[config.mk]
export PLATFORM = asap7
export DESIGN_NAME = pipe_hazard_ctrl
export DESIGN_NICKNAME = d
export VERILOG_FILES = /design/src/rtl/pipe_ctrl_pkg.sv /design/src/rtl/pipe_hazard_ctrl_sat_counter.sv /design/src/rtl/pipe_hazard_ctrl.sv
export SDC_FILE = /design/constraint.sdc
export NUM_CORES = 1
export LEC_CHECK = 0
export BUFFER_PORTS_ARGS = -buffer_cell BUFx2_ASAP7_75t_R
export CORE_UTILIZATION = 57
export CORNER = TC
export CTS_BUF_LIST = BUFx8_ASAP7_75t_R BUFx16f_ASAP7_75t_R
export CTS_CLUSTER_SIZE = 16
export DETAILED_ROUTE_END_ITERATION = 16
export GPL_TIMING_DRIVEN = 0
export PLACE_DENSITY = 0.86
export SETUP_SLACK_MARGIN = 10.0
export SYNTH_ARGS = -nofsm -noshare
export SYNTH_HDL_FRONTEND = slang
export SYNTH_SLANG_ARGS = --single-unit
[constraint.sdc]
# times in ps, capacitances in fF
create_clock -name clk_i -period 990 [get_ports clk_i]
set_input_delay 247.5 -clock clk_i [delete_from_list [all_inputs] [get_ports clk_i]]
set_output_delay 247.5 -clock clk_i [all_outputs]
set_load 10 [all_outputs]
[src/rtl/pipe_ctrl_pkg.sv]
// Shared types and constants for the pipeline hazard controller.
package pipe_ctrl_pkg;

    // Controller state: free-running or inside a multi-cycle load-use stall.
    typedef enum logic [0:0] {
        RUN      = 1'b0,
        LD_STALL = 1'b1
    } ctrlState_t;

    // Architectural zero register; writes to it are discarded, so it never creates a dependency.
    localparam logic [4:0] REG_ZERO = 5'd0;

    // Largest legal number of bubbles per load-use hazard (the down-counter is 2 bits).
    localparam int LOAD_USE_MAX = 3;

endpackage

[src/rtl/pipe_hazard_ctrl_sat_counter.sv]
// Saturating up-counter used for the controller's performance statistics.
module sat_counter #(
    parameter int W = 16
) (
    input  logic         i_clk,
    input  logic         i_rst,
    input  logic         i_inc,
    output logic [W-1:0] o_count
);

    logic [W-1:0] r_count;

    // Count up on request, sticking at all-ones instead of wrapping.
    always_ff @(posedge i_clk) begin
        if (i_rst) begin
            r_count <= '0;
        end else if (i_inc && (r_count != {W{1'b1}})) begin
            r_count <= r_count + W'(1);
        end
    end

    assign o_count = r_count;

endmodule

[src/rtl/pipe_hazard_ctrl.sv]
// Stall/flush generator for the PC, IF/ID, ID/RR, RR/EX and EX/MEM latches.
module pipe_hazard_ctrl
    import pipe_ctrl_pkg::*;
#(
    parameter int LOAD_USE_CYCLES = 1,
    parameter int CNT_W           = 16
) (
    input  logic             clk_i,
    input  logic             rst_i,
    input  logic [4:0]       id_rs1_i,
    input  logic [4:0]       id_rs2_i,
    input  logic             id_uses_rs2_i,
    input  logic             rr_memread_i,
    input  logic [4:0]       rr_rd_i,
    input  logic             ex_branch_taken_i,
    input  logic             ex_jump_i,
    input  logic             mem_busy_i,
    output logic             pc_lock_o,
    output logic             if_id_lock_o,
    output logic             id_rr_lock_o,
    output logic             rr_ex_lock_o,
    output logic             ex_mem_lock_o,
    output logic             if_id_flush_o,
    output logic             id_rr_flush_o,
    output logic             rr_ex_flush_o,
    output logic [CNT_W-1:0] stall_cnt_o,
    output logic [CNT_W-1:0] flush_cnt_o
);

    // The bubble count must fit the 2-bit down-counter and be at least one.
    if (LOAD_USE_CYCLES < 1 || LOAD_USE_CYCLES > LOAD_USE_MAX) begin : g_badLoadUseCycles
        $error("pipe_hazard_ctrl: LOAD_USE_CYCLES must be in 1..%0d", LOAD_USE_MAX);
    end

    // Value loaded into rem when a hazard starts a multi-cycle stall.
    localparam logic [1:0] REM_INIT = 2'(LOAD_USE_CYCLES - 1);

    ctrlState_t r_state;
    ctrlState_t w_nextState;
    logic [1:0] r_rem;
    logic [1:0] w_nextRem;
    logic       w_hazard;
    logic       w_redirect;
    logic       w_stallInc;
    logic       w_flushInc;

    // A load in RR feeding a source operand of the instruction in ID; x0 and unread rs2 never match.
    assign w_hazard = rr_memread_i && (rr_rd_i != REG_ZERO) &&
                      ((rr_rd_i == id_rs1_i) || (id_uses_rs2_i && (rr_rd_i == id_rs2_i)));

    assign w_redirect = ex_branch_taken_i || ex_jump_i;

    // Priority chain reset > freeze > redirect > stall continuation / new hazard > normal.
    always_comb begin
        pc_lock_o     = 1'b0;
        if_id_lock_o  = 1'b0;
        id_rr_lock_o  = 1'b0;
        rr_ex_lock_o  = 1'b0;
        ex_mem_lock_o = 1'b0;
        if_id_flush_o = 1'b0;
        id_rr_flush_o = 1'b0;
        rr_ex_flush_o = 1'b0;
        w_stallInc    = 1'b0;
        w_flushInc    = 1'b0;
        w_nextState   = r_state;
        w_nextRem     = r_rem;

        if (rst_i) begin
            w_nextState = RUN;
            w_nextRem   = 2'd0;
        end else if (mem_busy_i) begin
            // Whole pipe holds; any pending stall resumes once memory is ready.
            pc_lock_o     = 1'b1;
            if_id_lock_o  = 1'b1;
            id_rr_lock_o  = 1'b1;
            rr_ex_lock_o  = 1'b1;
            ex_mem_lock_o = 1'b1;
            w_stallInc    = 1'b1;
        end else if (w_redirect) begin
            // Squash the three younger slots; PC is free to load the target.
            if_id_flush_o = 1'b1;
            id_rr_flush_o = 1'b1;
            rr_ex_flush_o = 1'b1;
            w_flushInc    = 1'b1;
            w_nextState   = RUN;
            w_nextRem     = 2'd0;
        end else if (r_state == LD_STALL) begin
            // RR already holds a bubble, so hazard inputs are not looked at here.
            pc_lock_o     = 1'b1;
            if_id_lock_o  = 1'b1;
            id_rr_flush_o = 1'b1;
            w_stallInc    = 1'b1;
            w_nextRem     = r_rem - 2'd1;
            if (r_rem == 2'd1) begin
                w_nextState = RUN;
            end
        end else if (w_hazard) begin
            pc_lock_o     = 1'b1;
            if_id_lock_o  = 1'b1;
            id_rr_flush_o = 1'b1;
            w_stallInc    = 1'b1;
            if (LOAD_USE_CYCLES > 1) begin
                w_nextState = LD_STALL;
                w_nextRem   = REM_INIT;
            end
        end
    end

    // State and remaining-bubble register.
    always_ff @(posedge clk_i) begin
        if (rst_i) begin
            r_state <= RUN;
            r_rem   <= 2'd0;
        end else begin
            r_state <= w_nextState;
            r_rem   <= w_nextRem;
        end
    end

    sat_counter #(.W(CNT_W)) u_stallCounter (
        .i_clk   (clk_i),
        .i_rst   (rst_i),
        .i_inc   (w_stallInc),
        .o_count (stall_cnt_o)
    );

    sat_counter #(.W(CNT_W)) u_flushCounter (
        .i_clk   (clk_i),
        .i_rst   (rst_i),
        .i_inc   (w_flushInc),
        .o_count (flush_cnt_o)
    );

endmodule
==> results.json, run 1 <==
{
  "status": "complete, no violations",
  "min_period_over_period": 0.744,
  "antenna_left": 0,
  "worst_slack_ps": 253,
  "layout.nets": 330,
  "m3WireLength_um": 243,
  "initial_utilization": 0.604,
  "worstPathCellList": "BUFx2 > INVx1 > AND2x2 > AO21x1 > AO21x1 > BUFx3 > BUFx2 > BUFx2",
  "synth_area_leader_cell": "DFFHQNx1",
  "dr.pass1.iters": 5,
  "tns_ps": 0,
  "critPathLaunchType": "input port",
  "place_hpwl_um": 428,
  "io_buffers": 60,
  "syn_avg_cell_area_um2": 0.119,
  "worst_path_max_delay_cell": "BUFx2",
  "rows": 25,
  "clock-sinks": 35,
  "clockBufferDepth": 2,
  "synth_simple_gate_area_share": 0.360,
  "clkLatencyLatePin_ps": 47,
  "synth_comb_area_leader": "simple AND/OR/NAND/NOR gates",
  "p_per_area_mw_per_mm2": 2790,
  "syn_nets": 263,
  "area_delta_synth_final_pct": 25.8,
  "post_cts_resized": 0,
  "tightest_slew_ps": 61.6,
  "postCtsSetupRepairBufs": 0,
  "gp_congestion": 0.529,
  "netlist_instances": 241,
  "synth.area.top_cells": "DFFHQNx1 (36%), AND3x1 (8.2%), XNOR2x2 (7.8%)",
  "synth_area_um2": 28.6,
  "synth_compound_area_frac": 0.109,
  "grt_max_degree": 12,
  "vias_per_cell": 6.32,
  "drc_errors": 0,
  "yosysWarnings": 1,
  "ys_ff_latch": 35,
  "leakagePower_uw": 0.0342,
  "synth_seq_area_share": 0.356,
  "place_ws_ps": 256,
  "rsz0062_at_grt": "no",
  "path_max_fanout": 11,
  "cp-end-kind": "output pin",
  "ir_drop_uv": 977,
  "wl_per_cell_um": 1.47,
  "clk_pin_slew_worst_paths_ps": 16,
  "clock_skew_ps": 2.42,
  "layout-drive-gt1-share": 0.379,
  "synth_top_cell_area_share": 0.356,
  "fmax_mhz": 1360,
  "hold_class": "reg2reg",
  "crit_buf_inv": 5,
  "grt_use_total": 0.0826,
  "synth_cell_types": 24,
  "routed-via-count": 2268,
  "path_class": "in2out",
  "io_pins": 62,
  "cts_tree": "done",
  "synthAdderAreaFrac": 0,
  "n_antenna_cell": 0,
  "gr-total-overflow": 0,
  "timing.slew.headroom": 0.807,
  "h-tree-depth": 2,
  "crit_family": "buffers and inverters",
  "m2_length_um": 190,
  "ctsHoldBuffers": 0,
  "drv_slew": 0,
  "yosys.area_share.xor_xnor": 0.0784,
  "cpMostUsedCell": "BUFx2",
  "fin_crit_ps": 737,
  "cp_slowest_stage_delay_ps": 34,
  "die_area_um2": 82.6,
  "cts_buffers": 5,
  "critPathRequiredTime_ps": 743,
  "drt-initial-drc-count": 30,
  "clock-root-buffer": "BUFx8",
  "die_w_um": 9.09,
  "cap_violations": 0,
  "wl_m4_um": 71,
  "fp.coreArea_um2": 47.4,
  "die_h_um": 9.09,
  "wl_um": 529,
  "arrival_ps": 489,
  "grt_pass1_wl_um": 852,
  "finalHoldViolCount": 0,
  "final-setup-viol-count": 0,
  "grt_pass1_vias": 2061
}
-- power by group --
group | switching (µW) | internal (µW) | leakage (µW) | total (µW)
registers | 0.236 | 42.3 | 0.00767 | 42.6
clock network | 14.9 | 30.7 | 0.00218 | 45.7
logic | 7.21 | 5.08 | 0.0244 | 12.3
-- cell families (layout without fill, tap and decap cells) --
logic type                after synthesis  count (layout)
xor gates and xnor gates               14              14
and+or+nand+nor                       110             110
AOI/OAI and AO/OA                      31              31
DFF                                    35              35
buffers and inverters                  51             119
-- worst reg2reg max path, delay by kind of cell, from the launching register on --
kind	cells	stage delay, ps
and+or+nand+nor	6	221
buffers and inverters	2	53
DFF	1	54
-- area by class of cell --
cell class | count | area (µm²)
Multi-Input combinational cell | 155 | 15.7
Fill cell | 259 | 11.4
Sequential cell | 35 | 10.2
Timing Repair Buffer | 60 | 4.37
Inverter | 37 | 1.62
Clock buffer | 8 | 1.55
Tap cell | 50 | 1.46
Buffer | 14 | 1.12
-- worst paths after layout --
path	from	end	slack [ps]	depth (start not counted)
setup / recovery	rst_i	pc_lock_o	253	8
hold / removal	u_flushCounter.o_count[15]	u_flushCounter.o_count[15]	57	1
setup reg to reg	u_stallCounter.o_count[3]	u_stallCounter.o_count[8]	652	8
hold reg to reg	u_flushCounter.o_count[15]	u_flushCounter.o_count[15]	57	1
-- cells in the mapped netlist --
cell	instances
AND2x2	7
AND3x1	27
AND3x2	2
AND4x1	7
AND5x1	3
AO21x1	18
AOI211x1	2
AOI21x1	2
BUFx2	11
BUFx3	2
BUFx6f	1
DFFHQNx1	35
INVx1	37
NAND2x1	24
NAND3x1	1
NOR2x1	13
NOR3x1	1
OA21x2	6
OAI21x1	3
OR2x2	6
OR3x1	6
OR4x1	3
OR5x1	10
XNOR2x2	14
-- per-stage QoR --
step | utilization | instances | power, µW | hold slack [ps] | cell area (µm²)
6_report | 0.760 | 359 | 101 | 57.0 | 36.0
5_1_grt | 0.760 | 359 | 103 | 58.0 | 36.0
4_1_cts | 0.760 | 359 | 101 | 57.5 | 36.0
3_5_place_dp | 0.727 | 351 | 56.3 | 57.4 | 34.5
3_3_place_gp | 0.727 | 351 | 56.2 | 56.9 | 34.5
2_1_floorplan | - | 241 | 52.9 | 54.5 | 28.6
-- flip-flops by register name, summed over array words and instances, names as in the netlist --
name and count:
r_rem 2, r_state 1, u_flushCounter.o_count 16, u_stallCounter.o_count 16
-- routing by layer --
layer  GRT usage  share of wire  up-vias
M7             0              0        -
M6             0              0        0
M5        0.0325          0.043        0
M4        0.0517           0.13       32
M3         0.150           0.46      141
M2         0.173           0.36     1161
M1             -              -      934
-- cells in the final DEF (no fill, tap or decap), types with 6 or more instances in the layout --
cell | synthesis | final
AO21x1 | 18 | 18
OR2x2 | 6 | 6
NOR2x1 | 13 | 13
AND3x1 | 27 | 27
DFFHQNx1 | 35 | 35
BUFx2 | 11 | 71
XNOR2x2 | 14 | 14
OA21x2 | 6 | 6
NAND2x1 | 24 | 24
AND2x2 | 7 | 7
AND4x1 | 7 | 7
OR5x1 | 10 | 10
OR3x1 | 6 | 6
BUFx8 | 0 | 7
INVx1 | 37 | 37
Power figures use the tool's default switching activity.
==> run 2: changes to the inputs <==
--- a/config.mk
+++ b/config.mk
@@ -6,13 +6,13 @@
 export NUM_CORES = 1
 export LEC_CHECK = 0
 export BUFFER_PORTS_ARGS = -buffer_cell BUFx2_ASAP7_75t_R
-export CORE_UTILIZATION = 57
+export CORE_UTILIZATION = 53
 export CORNER = TC
 export CTS_BUF_LIST = BUFx8_ASAP7_75t_R BUFx16f_ASAP7_75t_R
 export CTS_CLUSTER_SIZE = 16
 export DETAILED_ROUTE_END_ITERATION = 16
 export GPL_TIMING_DRIVEN = 0
-export PLACE_DENSITY = 0.86
+export PLACE_DENSITY = 0.81
 export SETUP_SLACK_MARGIN = 10.0
 export SYNTH_ARGS = -nofsm -noshare
 export SYNTH_HDL_FRONTEND = slang
==> constraint.sdc (replaced) <==
# times in ps, capacitances in fF
create_clock -name clk_i -period 750 [get_ports clk_i]
set_input_delay 187.5 -clock clk_i [delete_from_list [all_inputs] [get_ports clk_i]]
set_output_delay 187.5 -clock clk_i [all_outputs]
set_load 10 [all_outputs]
==> results.json, run 2 (same netlist as run 1, synthesis figures left out) <==
{
  "status": "complete, no violations",
  "r2r_start": "u_flushCounter.o_count[1]",
  "drc_errors": 0,
  "final-setup-viol-count": 0,
  "fin_crit_ps": 616,
  "final_core_util": 0.705,
  "die_h_um": 9.35,
  "dr.pass1.iters": 3,
  "grt_pass1_wl_um": 898,
  "fp.coreArea_um2": 51.2,
  "die_area_um2": 87.4,
  "gr-total-overflow": 0,
  "hold_path_end": "u_flushCounter.o_count[15]",
  "ir_drop_uv": 1200,
  "post_dp_cell_area_um2": 34.5,
  "layout-drive-gt1-share": 0.379,
  "ff2ff_setup_slack_ps": 412,
  "critPathRequiredTime_ps": 563,
  "vias_per_cell": 6.32,
  "reg2reg_depth": 6,
  "clk_pin_slew_worst_paths_ps": 15,
  "rows": 26,
  "grt_use_total": 0.0777,
  "fmax_mhz": 1620,
  "holdPathStages": 1,
  "p_total_uw": 133,
  "layout_commonest_cell": "BUFx2",
  "clock_skew_ps": 2.67,
  "multiInputGateArea_um2": 15.7,
  "tns_ps": 0,
  "antenna_left": 0,
  "gp_congestion": 0.533,
  "cap_violations": 0,
  "clock-sinks": 35,
  "cp-end-kind": "output pin",
  "hold_slack_ps": 57.7,
  "cts_tree": "done",
  "hp-start": "u_flushCounter.o_count[15]",
  "grt_max_degree": 12,
  "clock-root-buffer": "BUFx8",
  "rr_endpoint": "u_flushCounter.o_count[11]",
  "tightest_slew_ps": 59.4,
  "finalHoldViolCount": 0,
  "area_delta_synth_final_pct": 26.0,
  "drv_slew": 0,
  "n_antenna_cell": 0,
  "routed-via-count": 2281,
  "regArea_um2": 10.2,
  "initial_utilization": 0.560,
  "min_period_over_period": 0.821,
  "rsz0062_at_grt": "no",
  "die_w_um": 9.35,
  "fillCellCount": 284,
  "clockBufferDepth": 2,
  "io_buffers": 60,
  "wl_um": 539,
  "ctsHoldBuffers": 0,
  "critPathLaunchType": "input port",
  "hold_class": "reg2reg",
  "drt-initial-drc-count": 42,
  "h-tree-depth": 2,
  "p_per_area_mw_per_mm2": 3690,
  "arrival_ps": 428,
  "cts_buffers": 5,
  "wl_per_cell_um": 1.49,
  "leakagePower_uw": 0.0342,
  "grt_pass1_vias": 2161,
  "io_pins": 62,
  "layout.nets": 330,
  "clkLatencyLatePin_ps": 48,
  "post-route-cell-area_um2": 36.1,
  "post_cts_resized": 0,
  "path_max_fanout": 11,
  "place_hpwl_um": 425,
  "postCtsSetupRepairBufs": 0,
  "final_cell_mix": "BUFx2 (71), INVx1 (37), DFFHQNx1 (35)",
  "timing.slew.headroom": 0.814,
  "path_class": "in2out"
}
==> run 2: cell counts in the layout (fill, tap and decap cells not counted) <==
No cell type changed its count.
==> run 2: worst max path at each step <==
stage               cells after the start   endpoint  slack (ps)   from
floorplan                               7  pc_lock_o         132  rst_i
global placement                        8  pc_lock_o         138  rst_i
detailed placement                      8  pc_lock_o         136  rst_i
CTS                                     8  pc_lock_o         135  rst_i
global route                            8  pc_lock_o         126  rst_i
finish                                  8  pc_lock_o         134  rst_i
==> run 2: layout make-up <==
class                      instances  area share
buffer                            14      0.0311
clock buffer                       8      0.0428
inverter                          37      0.0449
multi-input combinational        155       0.435
sequential                        35       0.283
tap                               52      0.0420
timing repair buffer              60       0.121
==> run 2: per-stage QoR <==
stage	worst slack [ps]	cells
5_1_grt	126	361
2_1_floorplan	132	241
3_5_place_dp	136	353
4_1_cts	135	361
6_report	134	361
3_3_place_gp	138	353
==> run 2: report_power, final <==
group	switching [µW]	total (µW)	internal [µW]
clock network	20.1	60.6	40.6
registers	0.323	56.2	55.9
logic	9.50	16.2	6.70
total	29.9	133	103
==> run 2: per-layer routing <==
metal / part of all wire / wire (µm) / vias to the layer above / global-route usage
M1: - / - / 934 / -
M2: 0.36 / 194 / 1168 / 0.162
M3: 0.46 / 247 / 145 / 0.144
M4: 0.14 / 73 / 34 / 0.0450
M5: 0.043 / 23 / 0 / 0.0308
M6: 0 / 0 / 0 / 0
M7: 0 / 0 / - / 0
==> run 2: worst max-delay path, cell delays in order <==
cell	delay (ps)
BUFx2	36
INVx1	24
AND2x2	29
AO21x1	23
AO21x1	29
BUFx3	33
BUFx2	26
BUFx2	34
